## src/rtl/bp_update_arbiter.sv

```systemverilog
// bp_update_arbiter: merges branch resolutions from two decode lanes (lane 0 older)
// into an in-order update queue. The queue drains into the single write port of the
// global branch predictor. On an accepted mispredict the block pulses clrbp with the
// corrected redirect pc, then ignores lane inputs for FLUSH_CYC cycles.
// Optional feature macro: BPARB_STATS_EN (saturating update/mispredict counters).
module bp_update_arbiter #(
    parameter int unsigned DEPTH     = 4,
    parameter int unsigned FLUSH_CYC = 2
) (
    input  logic        clk,
    input  logic        reset,
    input  logic        res0_valid,
    input  logic [31:0] res0_pc,
    input  logic [31:0] res0_target,
    input  logic        res0_taken,
    input  logic        res0_mispred,
    input  logic        res1_valid,
    input  logic [31:0] res1_pc,
    input  logic [31:0] res1_target,
    input  logic        res1_taken,
    input  logic        res1_mispred,
    output logic        stall,
    output logic        upd_valid,
    input  logic        upd_ready,
    output logic [31:0] upd_pc,
    output logic [31:0] upd_target,
    output logic        upd_taken,
    output logic        clrbp,
    output logic [31:0] redirectpc,
    output logic [15:0] stat_upd,
    output logic [15:0] stat_mis
);
    localparam int unsigned AW = $clog2(DEPTH);
    localparam int unsigned CW = AW + 1;
    localparam int unsigned TW = (FLUSH_CYC > 1) ? $clog2(FLUSH_CYC) : 1;

    typedef enum logic {RUN, FLUSH} state_t;

    typedef struct packed {
        logic [31:0] pc;
        logic [31:0] target;
        logic        taken;
    } entry_t;

    state_t        state_q, state_d;
    logic [TW-1:0] timer_q, timer_d;
    entry_t        mem_q [DEPTH];
    logic [AW-1:0] rd_ptr_q, rd_ptr_d;
    logic [AW-1:0] wr_ptr_q, wr_ptr_d;
    logic [CW-1:0] count_q, count_d;
    entry_t        last_q, last_d;
    logic          clrbp_q, clrbp_d;
    logic [31:0]   redir_q, redir_d;

    logic          acc0, acc1, mis0, mis1, mis_acc, deq;
    logic [AW-1:0] wr1_ptr;
    logic [CW-1:0] n_enq;
    entry_t        ent0, ent1, head, mis_ent;

    assign ent0    = '{pc: res0_pc, target: res0_target, taken: res0_taken};
    assign ent1    = '{pc: res1_pc, target: res1_target, taken: res1_taken};
    assign head    = mem_q[rd_ptr_q];

    assign stall     = (count_q >= CW'(DEPTH - 1));
    assign upd_valid = (count_q != '0);
    assign deq       = upd_valid & upd_ready;

    // A lane 0 mispredict makes lane 1 wrong-path, so it is squashed in the same cycle.
    assign acc0    = res0_valid & ~stall & (state_q == RUN);
    assign acc1    = res1_valid & ~stall & (state_q == RUN) & ~(acc0 & res0_mispred);
    assign mis0    = acc0 & res0_mispred;
    assign mis1    = acc1 & res1_mispred;
    assign mis_acc = mis0 | mis1;
    assign mis_ent = mis0 ? ent0 : ent1;

    assign n_enq   = CW'(acc0) + CW'(acc1);
    assign wr1_ptr = wr_ptr_q + AW'(acc0);

    // Empty queue shows the last dequeued entry rather than a stale storage slot.
    assign upd_pc     = upd_valid ? head.pc     : last_q.pc;
    assign upd_target = upd_valid ? head.target : last_q.target;
    assign upd_taken  = upd_valid ? head.taken  : last_q.taken;
    assign clrbp      = clrbp_q;
    assign redirectpc = redir_q;

    // Next-state for FSM, queue pointers, count, and redirect pulse.
    always_comb begin
        state_d  = state_q;
        timer_d  = timer_q;
        rd_ptr_d = rd_ptr_q + AW'(deq);
        wr_ptr_d = wr_ptr_q + AW'(n_enq);
        count_d  = count_q + n_enq - CW'(deq);
        last_d   = deq ? head : last_q;
        clrbp_d  = mis_acc;
        redir_d  = '0;
        if (mis_acc) begin
            redir_d = mis_ent.taken ? mis_ent.target : mis_ent.pc + 32'd4;
        end
        case (state_q)
            RUN: begin
                if (mis_acc) begin
                    state_d = FLUSH;
                    timer_d = TW'(FLUSH_CYC - 1);
                end
            end
            FLUSH: begin
                if (timer_q == '0) begin
                    state_d = RUN;
                end else begin
                    timer_d = timer_q - 1'b1;
                end
            end
            default: state_d = RUN;
        endcase
    end

    // Control state registers with asynchronous reset.
    always_ff @(posedge clk or posedge reset) begin
        if (reset) begin
            state_q  <= RUN;
            timer_q  <= '0;
            rd_ptr_q <= '0;
            wr_ptr_q <= '0;
            count_q  <= '0;
            last_q   <= '0;
            clrbp_q  <= 1'b0;
            redir_q  <= '0;
        end else begin
            state_q  <= state_d;
            timer_q  <= timer_d;
            rd_ptr_q <= rd_ptr_d;
            wr_ptr_q <= wr_ptr_d;
            count_q  <= count_d;
            last_q   <= last_d;
            clrbp_q  <= clrbp_d;
            redir_q  <= redir_d;
        end
    end

    // Queue storage: lane 0 lands at the write pointer, lane 1 right behind it.
    always_ff @(posedge clk) begin
        if (acc0) mem_q[wr_ptr_q] <= ent0;
        if (acc1) mem_q[wr1_ptr]  <= ent1;
    end

`ifdef BPARB_STATS_EN
    logic [15:0] stat_upd_q, stat_mis_q;

    // Saturating counters of retired updates and accepted mispredicts.
    always_ff @(posedge clk or posedge reset) begin
        if (reset) begin
            stat_upd_q <= '0;
            stat_mis_q <= '0;
        end else begin
            if (deq && stat_upd_q != '1)     stat_upd_q <= stat_upd_q + 16'd1;
            if (mis_acc && stat_mis_q != '1) stat_mis_q <= stat_mis_q + 16'd1;
        end
    end

    assign stat_upd = stat_upd_q;
    assign stat_mis = stat_mis_q;
`else
    assign stat_upd = '0;
    assign stat_mis = '0;
`endif

endmodule

```

## config.mk

```make
export PLATFORM = ihp-sg13g2
export DESIGN_NAME = bp_update_arbiter
export DESIGN_NICKNAME = d
export VERILOG_FILES = /design/src/rtl/bp_update_arbiter.sv
export SDC_FILE = /design/constraint.sdc
export NUM_CORES = 1
export LEC_CHECK = 0
export BUFFER_PORTS_ARGS = -buffer_cell sg13g2_buf_2
export CORE_MARGIN = 22
export CORE_UTILIZATION = 59
export CTS_CLUSTER_SIZE = 6
export DETAILED_ROUTE_END_ITERATION = 7
export PLACE_DENSITY = 0.85
export SETUP_SLACK_MARGIN = 0.1
export SYNTH_ARGS = -nofsm -noshare
export SYNTH_HDL_FRONTEND = slang
export SYNTH_SLANG_ARGS = --single-unit
```

## constraint.sdc

```tcl
create_clock -name clk -period 3.7 [get_ports clk]
set_clock_uncertainty 0.1 [all_clocks]
set_input_delay 0.74 -clock clk [delete_from_list [all_inputs] [get_ports clk]]
set_output_delay 0.74 -clock clk [all_outputs]
set_load 0.01 [all_outputs]
```

## ihp-sg13g2_excerpts/config.mk

```make
# Excerpt of ihp-sg13g2/config.mk
# A value set with ?= is a default, which the design's own settings replace.
export DONT_USE_CELLS += \
sg13g2_lgcp_1 \
sg13g2_sighold \
sg13g2_slgcp_1 \
sg13g2_dfrbp_2
export IO_PLACER_V ?= Metal2
export IO_PLACER_H ?= Metal3
export CORE_MARGIN ?= 17.5
export PLACE_DENSITY ?= 0.65
export MIN_ROUTING_LAYER    ?= Metal2
export MAX_ROUTING_LAYER    ?= Metal5
```

## ihp-sg13g2_excerpts/tech.lef

```lef
# Excerpt of ihp-sg13g2/lef/sg13g2_tech.lef
LAYER Metal1
  TYPE ROUTING ;
  DIRECTION HORIZONTAL ;
  PITCH 0.42 ;
  WIDTH 0.16 ;
END Metal1
LAYER Metal2
  TYPE ROUTING ;
  DIRECTION VERTICAL ;
  PITCH 0.48 ;
  WIDTH 0.20 ;
END Metal2
LAYER Metal3
  TYPE ROUTING ;
  DIRECTION HORIZONTAL ;
  PITCH 0.42 ;
  WIDTH 0.20 ;
END Metal3
LAYER Metal4
  TYPE ROUTING ;
  DIRECTION VERTICAL ;
  PITCH 0.48 ;
  WIDTH 0.20 ;
END Metal4
LAYER Metal5
  TYPE ROUTING ;
  DIRECTION HORIZONTAL ;
  PITCH 0.42 ;
  WIDTH 0.20 ;
END Metal5
# Excerpt of ihp-sg13g2/lef/sg13g2_stdcell.lef
SITE CoreSite
  CLASS CORE ;
  SIZE 0.48 BY 3.78 ;
END CoreSite
```

## ihp-sg13g2_excerpts/setRC.tcl

```tcl
# Excerpt of ihp-sg13g2/setRC.tcl
# Resistance in kohm and capacitance in pF, per um of wire. Final timing uses extracted values instead.
set_layer_rc -layer Metal2 -resistance 2.53519E-03 -capacitance 1.69121E-04
set_layer_rc -layer Metal3 -resistance 1.54329E-03 -capacitance 1.82832E-04
set_layer_rc -layer Metal4 -resistance 6.31424E-04 -capacitance 1.66454E-04
set_layer_rc -layer Metal5 -resistance 6.84051E-04 -capacitance 8.57431E-05
set_wire_rc -signal -resistance 2.07259E-03 -capacitance 1.73072E-04
set_wire_rc -clock -resistance 2.48603E-03 -capacitance 1.44812E-04
```

## ihp-sg13g2_excerpts/cells.lib

```liberty
/* Parts of the Liberty data used for synthesis and timing (excerpt, values as in the source). It
   holds, for a selection of cell families, the type with the most instances after synthesis (run
   1). It also covers part of the worst setup path after layout (run 1). Some of that path's arcs
   have their delay table, in full. Other cells, attributes and tables are omitted. */
/* ihp-sg13g2/lib/sg13g2_stdcell_typ_1p20V_25C.lib */
library (sg13g2_stdcell_typ_1p20V_25C) {
  delay_model : table_lookup;
  capacitive_load_unit (1,pf);
  leakage_power_unit : "1pW";
  time_unit : "1ns";
  voltage_unit : "1V";
  nom_temperature : 25;
  nom_voltage : 1.2;
  operating_conditions (sg13g2_stdcell_typ_1p20V_25C) {
    process : 1;
    temperature : 25;
    voltage : 1.2;
  }
  lu_table_template (TIMING_DELAY_7x7ds1) {
    variable_1 : input_net_transition;
    variable_2 : total_output_net_capacitance;
  }
  cell (sg13g2_buf_1) {
    area : 7.2576;
    cell_leakage_power : 110.317;
    pin (X) {
      direction : "output";
      function : "A";
      max_capacitance : 0.3;
    }
    pin (A) {
      direction : "input";
      capacitance : 0.00226339;
      rise_capacitance : 0.00229273;
      fall_capacitance : 0.00223405;
    }
  }
  cell (sg13g2_buf_2) {
    area : 9.072;
    pin (X) {
      direction : "output";
      function : "A";
      max_capacitance : 0.6;
      timing () {
        related_pin : "A";
        timing_sense : positive_unate;
        timing_type : combinational;
        cell_fall (TIMING_DELAY_7x7ds1) {
          index_1 ("0.0186, 0.0966, 0.174, 0.3294, 0.6408, 1.263, 2.5074");
          index_2 ("0.001, 0.0468, 0.078, 0.1296, 0.216, 0.36, 0.6");
          values ( \
            "0.0610477, 0.122568, 0.157706, 0.215185, 0.311077, 0.470558, 0.736255", \
            "0.0973287, 0.160149, 0.195372, 0.252816, 0.348678, 0.508213, 0.773823", \
            "0.121182, 0.185907, 0.221283, 0.278717, 0.374545, 0.533945, 0.799671", \
            "0.154834, 0.224317, 0.259635, 0.317004, 0.4127, 0.572011, 0.837483", \
            "0.200369, 0.278554, 0.314848, 0.371552, 0.466412, 0.625818, 0.890958", \
            "0.25536, 0.348347, 0.386094, 0.442896, 0.537948, 0.696205, 0.961124", \
            "0.323575, 0.436744, 0.478766, 0.539276, 0.635419, 0.794093, 1.05872" \
          );
        }
      }
    }
    pin (A) {
      direction : "input";
      capacitance : 0.00261926;
      rise_capacitance : 0.002663;
      fall_capacitance : 0.00257552;
    }
  }
  cell (sg13g2_dfrbpq_1) {
    area : 48.9888;
    cell_leakage_power : 510.516;
    pin (Q) {
      direction : "output";
      function : "IQ";
      max_capacitance : 0.3;
    }
    pin (CLK) {
      direction : "input";
      capacitance : 0.00276968;
      rise_capacitance : 0.00296935;
      fall_capacitance : 0.00253673;
    }
    pin (D) {
      direction : "input";
      capacitance : 0.00141962;
      rise_capacitance : 0.00140953;
      fall_capacitance : 0.00142972;
    }
    pin (RESET_B) {
      direction : "input";
      capacitance : 0.00508666;
      rise_capacitance : 0.00509659;
      fall_capacitance : 0.00507838;
    }
    ff (IQ,IQN) {
      clear : "RESET_B'";
      clocked_on : "CLK";
      next_state : "D";
    }
  }
  cell (sg13g2_mux2_1) {
    area : 18.144;
    cell_leakage_power : 246.339;
    pin (X) {
      direction : "output";
      function : "(!S*A0)+(S*A1)";
      max_capacitance : 0.3;
    }
    pin (A0) {
      direction : "input";
      capacitance : 0.00278055;
      rise_capacitance : 0.00282301;
      fall_capacitance : 0.00273808;
    }
    pin (A1) {
      direction : "input";
      capacitance : 0.00288461;
      rise_capacitance : 0.0029269;
      fall_capacitance : 0.00284232;
    }
    pin (S) {
      direction : "input";
      capacitance : 0.00505031;
      rise_capacitance : 0.00509659;
      fall_capacitance : 0.00500403;
    }
  }
  cell (sg13g2_nand2_1) {
    area : 7.2576;
    cell_leakage_power : 81.2456;
    pin (Y) {
      direction : "output";
      function : "!(A*B)";
      max_capacitance : 0.3;
    }
    pin (A) {
      direction : "input";
      capacitance : 0.00288593;
      rise_capacitance : 0.00292764;
      fall_capacitance : 0.00284422;
    }
    pin (B) {
      direction : "input";
      capacitance : 0.00297812;
      rise_capacitance : 0.00309603;
      fall_capacitance : 0.0028602;
    }
  }
  cell (sg13g2_or3_1) {
    area : 12.7008;
    pin (X) {
      direction : "output";
      function : "(A+B+C)";
      max_capacitance : 0.3;
      timing () {
        related_pin : "A";
        timing_sense : positive_unate;
        timing_type : combinational;
        cell_rise (TIMING_DELAY_7x7ds1) {
          index_1 ("0.0186, 0.0966, 0.174, 0.3294, 0.6408, 1.263, 2.5074");
          index_2 ("0.001, 0.0234, 0.039, 0.0648, 0.108, 0.18, 0.3");
          values ( \
            "0.0645564, 0.132197, 0.175907, 0.247575, 0.367481, 0.566365, 0.897842", \
            "0.105442, 0.173477, 0.217147, 0.288899, 0.408647, 0.608101, 0.939378", \
            "0.133239, 0.202366, 0.245998, 0.317735, 0.437532, 0.636829, 0.968314", \
            "0.174046, 0.245745, 0.289029, 0.360503, 0.480099, 0.67908, 1.01067", \
            "0.231771, 0.310101, 0.353214, 0.424589, 0.543907, 0.742666, 1.07424", \
            "0.308918, 0.400592, 0.444142, 0.51498, 0.633435, 0.831727, 1.16281", \
            "0.411124, 0.523262, 0.569597, 0.641246, 0.760746, 0.959053, 1.28954" \
          );
        }
      }
    }
    pin (A) {
      direction : "input";
      capacitance : 0.00259423;
      rise_capacitance : 0.00260481;
      fall_capacitance : 0.00258366;
    }
    pin (B) {
      direction : "input";
      capacitance : 0.00252763;
      rise_capacitance : 0.00256438;
      fall_capacitance : 0.00249088;
    }
    pin (C) {
      direction : "input";
      capacitance : 0.00240308;
      rise_capacitance : 0.00249939;
      fall_capacitance : 0.00230678;
    }
  }
}
```

After elaboration in Yosys (flattened, before gate mapping). Memory sizes are Yosys's and may differ from the RTL's. Index checks and enable logic that the tools add are counted.

ROM bits: 0. Memories: 1. Output and inout port bits: 132. Bits in latches: 0. Word-level logic and storage cells: 50. RAM bits: 260. Bits in registers: 107.

Equality and inequality tests: 1. Mux-type cells: 16. $add $sub $neg: 8. Bitwise gates (word level): 12. Shift operators: 0. Reductions and logical operators: 1. Magnitude comparators: 1. Multiply operators: 0. Div/mod/pow operators: 0.

Memories: mem_q (words 4, width 65, read ports 1, clocked after Yosys merged registers in 0, wr ports 2, RTL line 47) `entry_t mem_q [DEPTH];`.

Operator list (number): $mux W32 (4); $mux W65 (1); $add A32 B3 Y32 const B (1); $mux W1 (9); $and A1 B1 Y1 (8); $add A2 B1 Y2 (2); $pmux W1 S2 (2); $add A3 B2 Y3 (1); $ge A3 B2 Y1 const B (1); $not A1 Y1 (3); $reduce_bool A3 Y1 (1); $sub A3 B1 Y3 (1); $add A1 B1 Y2 (1); $add A2 B2 Y2 (1); $ne A2 B2 Y1 const B (1); $or A1 B1 Y1 (1); $sub A1 B1 Y1 const B (1).

Longest topological paths before layout. Gate-level depths: netlist (run 1).

Word-level depth: 11. Depth in mapped cells: 11. Depth with buffers taken out: 7.

Worst setup path before layout (run 1). OpenSTA, ideal clock, no wires.

Path kind: input-to-reg. Start point: input res1_pc[2]. End point: register redir_q[24] (netlist: redirectpc[24]). Stages on the path: 11. Data arrival time: 2.012 ns. Path buffers: 5. Slack: 1.468 ns. Setup time: 0.120 ns. Path through: buf_8 -> and4_1 -> buf_8 -> and4_1 -> buf_8 -> nand4_1 -> buf_4 -> a221oi_1 -> buf_2 -> a21o_1 -> and4_1.

Word-level cells in the longest chain between the ends: 4.

Ends and longest elaborated chain: from (decl) (RTL line 18) `input logic [31:0] res1_pc,`; $mux W65 (RTL line 74) `assign mis_ent = mis0 ? ent0 : ent1;`; $add A32 B3 Y32 (RTL line 97) `redir_d = mis_ent.taken ? mis_ent.target : mis_ent.pc + 32'd4;`; $mux W32 (RTL line 97); $mux W32 (RTL line 96) `if (mis_acc) begin`; named net redir_d[24] (RTL line 53) `logic [31:0] redir_q, redir_d;`; to (signal assigned) (RTL line 136) `redir_q <= redir_d;`; to (decl) (RTL line 53).

The timed path passes the listed nets, and every way through them passes these cells. A chain may end at the register's enable or synchronous reset.

Final worst setup path (run 1).
Start point: register count_q[2]. End point: output upd_pc[23].

Word-level cells in the longest chain between the ends: 2.

Ends and longest elaborated chain: from (decl) (RTL line 50) `logic [CW-1:0] count_q, count_d;`; from (signal assigned) (RTL line 133) `count_q <= count_d;`; $reduce_bool A3 Y1 (RTL line 65) `assign upd_valid = (count_q != '0);`; $mux W32 (RTL line 80) `assign upd_pc = upd_valid ? head.pc : last_q.pc;`; to (decl) (RTL line 25) `output logic [31:0] upd_pc,`.

Every way passes these cells.

Use of the excerpt's cells after synthesis (run 1).
Cells by type: mux2_1 (number 424, total area 7693.1 um^2); dfrbpq_1 (number 367, total area 17978.9 um^2); nand2_1 (number 300, total area 2177.3 um^2); buf_1 (number 233, total area 1691.0 um^2); buf_2 (number 53, total area 480.8 um^2); or3_1 (number 3, total area 38.1 um^2); other types (30) (number 520, total area 7512.0 um^2); total (number 1900, total area 37571.2 um^2).

Slew, load and delay along the final worst setup path (run 1). With extracted wires. A load is pins plus wire; the timer also models wire resistance, so a delay can differ from the table's value at that load.

Path kind: reg-to-output. Launch clock arrival: 0.3965 ns.

Arc by arc: dfrbpq_1 (timing arc CLK -> Q, transitions rise -> rise, wire delay to the input 0.0000 ns, input slew 0.0228 ns, output load 0.0426 pF, arc delay 0.2763 ns, arrival at the output 0.6728 ns); or3_1 (timing arc A -> X, transitions rise -> rise, wire delay to the input 0.0008 ns, input slew 0.1775 ns, output load 0.0406 pF, arc delay 0.2511 ns, arrival at the output 0.9247 ns); buf_1 (timing arc A -> X, transitions rise -> rise, wire delay to the input 0.0009 ns, input slew 0.1707 ns, output load 0.0638 pF, arc delay 0.2809 ns, arrival at the output 1.2065 ns); buf_1 (timing arc A -> X, transitions rise -> rise, wire delay to the input 0.0027 ns, input slew 0.2638 ns, output load 0.0450 pF, arc delay 0.2487 ns, arrival at the output 1.4579 ns); buf_1 (timing arc A -> X, transitions rise -> rise, wire delay to the input 0.0014 ns, input slew 0.1890 ns, output load 0.0599 pF, arc delay 0.2746 ns, arrival at the output 1.7340 ns); mux2_1 (timing arc S -> X, transitions rise -> fall, wire delay to the input 0.0019 ns, input slew 0.2483 ns, output load 0.0054 pF, arc delay 0.2208 ns, arrival at the output 1.9566 ns); buf_2 (timing arc A -> X, transitions fall -> fall, wire delay to the input 0.0000 ns, input slew 0.0422 ns, output load 0.0163 pF, arc delay 0.0926 ns, arrival at the output 2.0493 ns).

Data arrival time: 2.0496 ns. Required time: 2.8600 ns. Slack: 0.8104 ns.

==> results.tsv, run 1 <==
metric	value	unit
regArea	17980	um2
cp.arrival	2.05	ns
antenna_cells	0	
drc	0	
crit_start	count_q[2]	
drt_pass1_iterations	4	
cts-htree-levels	4	
reg2reg_from	count_q[2]	
cp_cell_sequence	or3_1, buf_1, buf_1, buf_1, mux2_1, buf_2	
nFillCells	2573	
pre_cts_slack	1.009	ns
synth_top_flop_cell	dfrbpq_1	
synth_area_leader_cell	dfrbpq_1	
ctsResizeCount	0	
grt_pass1_vias	16620	
rsz0062_at_grt	no	
dieHeight	296.4	um
grt_usage	13.03	%
tns	0	ns
min_from	mem_q[0][42]	
die_w	296.4	um
multi_input_area	16800	um2
rows	66	
grt_pass1_wl	131600	um
synthTopCellsByCount	mux2_1, dfrbpq_1, nand2_1	
violations	fanout limit	
routed_via_density	6.761	
yosysUniqueCellTypes	36	
ctsLongestPathBuffers	3	
core_area	62870	um2
dp.final_hpwl	68800	um
cts_buffers	79	
max-vdd-ir-drop	0.005756	V
regToRegSetupSlack	1.37	ns
netlist_instances	1900	
wl	89710	um
cp_common_cell	buf_1	
vias	16090	
setup.worst_path.class	reg2out	
tightest_slew	0.5147	ns
clock_sinks	367	
syn_area	37580	um2
taps	0	
critical_path.top_delay_family	buffers and inverters	
nets	2515	
clkTransAtPathRegs	0.02	ns
ios	269	
path_buf_inv	4	
drive_gt1_share	14.08	%
route.detailed.wl_per_inst	37.69	um
place_congestion	0.5571	
ctsRootBufferMaster	buf_8	
status	finished, violations left	
critPathLaunchType	register	
route.metal4.wl	6757	um
grt_overflow	0	
critical-path-slowest-cell	dfrbpq_1	
fmaxAchievable	346.1	MHz
initial_core_util	59.77	%
metal2Wirelength	43940	um
final_util	70.27	%
postCtsHoldBufs	0	
drv_slew	0	
synth_most_common_cell	mux2_1	
fin_ws	0.8104	ns
worstPathMaxFanout	8	
drv_fanout	1	
finalCriticalPeriod	2.890	ns
worst_slew_margin_rel	79.47	%
grt_max_degree	17	
cap_violations	0	
cellLeakagePower	1542	nW
synth_top_area_share	47.85	%
ys_warn_count	1	
antenna_found_initial	0	
required	2.86	ns
hold_violations	0	
seq_area_frac_synth	47.85	%
post_cts.repair.setup_buffers	0	
drt.antenna.violating_nets	0	
drt_iter0_markers	1272	
wl_metal3	38960	um
power_density	441.4	nW/um2
end_kind	output port	
synth-seq-cells	367	
ys_top_cells_by_area	dfrbpq_1, mux2_1, mux4_1	
fin_crit_sh	78.10	%
slowest_delay	0.28	ns
synthToLayoutAreaGrowth	17.57	%
setup_viol	0	
design.die.area	87830	um2
hold_path_class	reg2reg	
insertion_delay	0.40	ns
cts_tree	done	
port_buffers	236	
syn_area_per_cell	19.78	um2
==> through the flow <==
stage / cells / instance area (um2) / total power [mW] / hold WS [ns]
finish: 2380 / 44180 / 19.50 / 0.1836
global route: 2380 / 44180 / 20.22 / 0.1946
CTS: 2380 / 44180 / 19.48 / 0.1848
detailed placement: 2297 / 40510 / 14.88 / 0.1784
global placement: 2297 / 40510 / 14.61 / 0.1750
floorplan: 2190 / 39680 / 12.89 / 0.1657
==> final timing paths <==
| path | endpoint | cells past startpoint |
|---|---|---|
| max | upd_pc[23] | 6 |
| max reg2reg | redirectpc[31] | 9 |
| min | mem_q[0][42] | 2 |
| min in group asynchronous | last_q[25] | 2 |
| min reg2reg | mem_q[0][42] | 2 |
| max in group asynchronous | last_q[37] | 6 |
==> cell families (layout without fill, tap and decap cells) <==
logic type	count (synthesis)	in the layout	synth area share (%)
compound gates	225	225	6.434
mux	490	490	27.17
flops	367	367	47.85
simple gates	451	451	9.818
xor+xnor	33	33	1.275
buf+inv	332	522	7.413
other cells	2	292	0.03863
==> cell type report <==
type	count	area share, %
Clock inverter	2	0.03696
Sequential cell	367	40.70
Timing Repair Buffer	426	8.017
Tie cell	292	4.797
Clock buffer	81	8.268
Inverter	13	0.1602
Multi-Input combinational cell	1199	38.02
==> cell usage in the layout, fill, tap and decap left out, types with 5 or more instances in the layout <==
master	n
nand2_1	300
xnor2_1	18
o21ai_1	40
a221oi_1	18
and3_1	5
nand3_1	22
buf_1	181
buf_2	244
nor3_1	28
mux2_1	424
a21o_1	10
or2_1	7
inv_1	14
dfrbpq_1	367
tiehi	260
mux4_1	66
a21oi_1	23
buf_16	80
and2_1	13
and4_1	12
nand4_1	10
tielo	32
nand2b_1	10
xor2_1	15
nor2_1	25
a22oi_1	133
==> registers in the layout, indices dropped and copies added, names as in the netlist <==
| signal | flops |
|---|---|
| mem_q | 260 |
| state_q | 1 |
| timer_q | 1 |
| redirectpc | 32 |
| wr_ptr_q | 2 |
| count_q | 3 |
| rd_ptr_q | 2 |
| clrbp | 1 |
| last_q | 65 |
==> routing by layer <==
| layer | up-vias | global-route usage (%) | part of all wire (%) |
|---|---|---|---|
| Metal3 | 685 | 20.01 | 43 |
| Metal1 | 7668 | - | - |
| Metal5 | - | 0 | 0.048 |
| Metal2 | 7730 | 31.80 | 49 |
| Metal4 | 8 | 1.727 | 7.5 |
==> power by group <==
part	total, mW	switching (mW)	internal [mW]
combinational	6.19	2.86	3.33
sequential	8.75	0.731	8.02
clock	4.56	1.40	3.16
==> worst min-delay path, delay by kind of cell, from the launching register on <==
kind / cells / cell delay, ns
simple gates: 2 / 0.08
flops: 1 / 0.17
(Power assumes the default switching activity.)
==> inputs of run 2 (changes only) <==
ABC_AREA = 1   (was not set)
CORE_UTILIZATION = 53   (was 59)
PLACE_DENSITY = 0.81   (was 0.85)
clock period = 2.4 ns   (was 3.7 ns; I/O delays follow)
==> run 2 against run 1 <==
Compared with the run above:
- the flow finishes with violations (fanout limit, setup timing)
- sequential power grew 49%
- global-route usage is essentially flat
- non-clock buffer count grew 350
- combinational power grew 84%
- cell area grew 11%
- power grew 61%
- clock power grew 55%
- highest routed layer unchanged
==> results.tsv, run 2 <==
metric	value	unit
cts-htree-levels	4	
synth_most_common_cell	a21oi_1	
rsz0062_at_grt	yes	
syn_area_per_cell	13.99	um2
postCtsHoldBufs	0	
seq_area_frac_synth	49.20	%
critPathLaunchType	register	
worst_slew_margin_rel	83.46	%
design.die.area	94010	um2
end_kind	register	
synth-seq-cells	367	
routed_via_density	6.520	
yosysUniqueCellTypes	27	
crit_start	count_q[0]	
cap_violations	0	
required	2.56	ns
drt.antenna.violating_nets	0	
place_inst	3222	
violations	fanout limit, setup timing	
synth_area_leader_cell	dfrbpq_1	
clkTransAtPathRegs	0.02	ns
regArea	17990	um2
status	finished, violations left	
layout.cells.non_filler	3420	
worst_hold_slack	0.1931	ns
cp.arrival	3.10	ns
setup_viol	296	
metal2Wirelength	49530	um
grt_max_degree	17	
taps	0	
drv_fanout	1	
syn_area	36550	um2
drc	0	
route.metal4.wl	13030	um
port_buffers	236	
ctsLongestPathBuffers	3	
synth_top_area_share	49.20	%
route.detailed.wl_per_inst	31.23	um
synthToLayoutAreaGrowth	34.27	%
ys_warn_count	1	
hold_path_class	in2reg	
largest_reg_flops	260	
final_common_cell	dfrbpq_1	
fin_ws	-0.5404	ns
ctsRootBufferMaster	buf_8	
ys_top_cells_by_area	dfrbpq_1, a21oi_1, a22oi_1	
setup.worst_path.class	reg2reg	
place_congestion	0.5532	
max-vdd-ir-drop	0.02310	V
setup.worst_path.end	count_q[2]	
synth_top_flop_cell	dfrbpq_1	
power_density	640.4	nW/um2
cts_buffers	79	
final_cell_mix	dfrbpq_1, a21oi_1, buf_2	
regToRegSetupSlack	-0.54	ns
nFillCells	2760	
worstPathMaxFanout	5	
fmaxAchievable	340.1	MHz
synthTopCellsByCount	a21oi_1, dfrbpq_1, buf_1	
multi_input_area	14820	um2
reg2reg_from	count_q[0]	
cts_tree	done	
fin_crit_sh	122.5	%
core_area	68360	um2
finalCriticalPeriod	2.940	ns
grt_usage	13.07	%
dieHeight	306.6	um
cellLeakagePower	1687	nW
insertion_delay	0.40	ns
netlist_instances	2612	
rows	69	
antenna_found_initial	0	
nets	3555	
grt_pass1_vias	20240	
drt_pass1_iterations	5	
antenna_cells	0	
drive_gt1_share	19.12	%
wl_metal3	44120	um
tightest_slew	0.4148	ns
largest-register	mem_q	
vias	22300	
grt_pass1_wl	143800	um
r2r_cells	26	
die_w	306.6	um
r2r-end	count_q[2]	
hold_violations	0	
initial_core_util	53.47	%
drv_slew	0	
wl	106800	um
ios	269	
dp.final_hpwl	75760	um
drt_iter0_markers	2175	
grt_overflow	0	
clock_sinks	367	
[run 2: worst max-delay path: stages (launching register included)]
cell and delay (ns):
dfrbpq_2 0.19, a21oi_2 0.08, nand3_1 0.13, buf_2 0.15, buf_1 0.08, buf_1 0.07, buf_1 0.08, buf_1 0.07
buf_1 0.08, buf_1 0.08, buf_1 0.07, buf_1 0.07, buf_1 0.07, buf_1 0.06, buf_1 0.07, buf_2 0.09
buf_8 0.08, inv_8 0.02, nor2_2 0.06, buf_1 0.09, buf_2 0.08, buf_1 0.10, nand2_1 0.17, a21oi_1 0.18
xor2_1 0.22, nand2_1 0.11, a21oi_1 0.11
[run 2: worst min-delay path by stage]
stage          cells past startpoint       startpoint      endpoint  slack [ns]
2_1_floorplan                      1          state_q       timer_q        0.15
3_3_place_gp                       2          timer_q       timer_q        0.19
3_5_place_dp                       2     mem_q[1][24]  mem_q[1][24]        0.19
4_1_cts                            3   res1_target[7]   mem_q[1][8]        0.15
5_1_grt                            3   res1_target[7]   mem_q[1][8]        0.14
6_report                           3  res1_target[10]  mem_q[1][11]        0.19
[run 2: per-stage QoR]
stage	cell area, um2	util (%)	power [mW]	setup TNS (ns)	worst slack, ns
after floorplan	38710	-	18.37	-1.808	-0.3362
after global placement	41980	61.42	21.94	-4.742	-0.4991
after detailed placement	41980	61.42	22.40	-19.73	-0.6226
after CTS	45850	67.07	29.54	-0.8977	-0.1369
after global routing	49080	71.79	32.75	-120.02	-0.6548
final	49080	71.79	31.43	-89.84	-0.5404
[run 2: cell type report]
| cell class | count | area share, % |
|---|---|---|
| Clock buffer | 81 | 7.442 |
| Clock inverter | 2 | 0.03327 |
| Inverter | 274 | 3.146 |
| Multi-Input combinational cell | 1628 | 30.20 |
| Sequential cell | 367 | 36.65 |
| Tie cell | 292 | 4.318 |
| Timing Repair Buffer | 776 | 18.21 |
[run 2: repair_timing]
item,4_1_cts,5_1_grt
endpoints found under the setup margin,30,191
setup buffers,17,98
pin swaps,7,61
gates resized for setup,26,380
[run 2: logic make-up after synthesis]
group,after synthesis,synth area share [%]
xor+xnor,17,0.6753
other cells,2,0.03972
simple gates,642,13.41
flops,367,49.20
buf+inv,615,11.18
compound gates,969,25.50
[run 2: power breakdown]
part	switching (mW)	internal, mW	total (mW)
registers	0.786	12.2	13.0
clock network	2.19	4.87	7.06
logic	6.65	4.76	11.4
total	9.63	21.8	31.4
[run 2: metal layers]
| metal | up-vias | part of all wire (%) | track usage (%) |
|---|---|---|---|
| Metal4 | 27 | 12 | 1.337 |
| Metal3 | 1623 | 41 | 20.26 |
| Metal1 | 10300 | - | - |
| Metal2 | 10350 | 46 | 31.96 |
| Metal5 | - | 0.12 | 0.04741 |
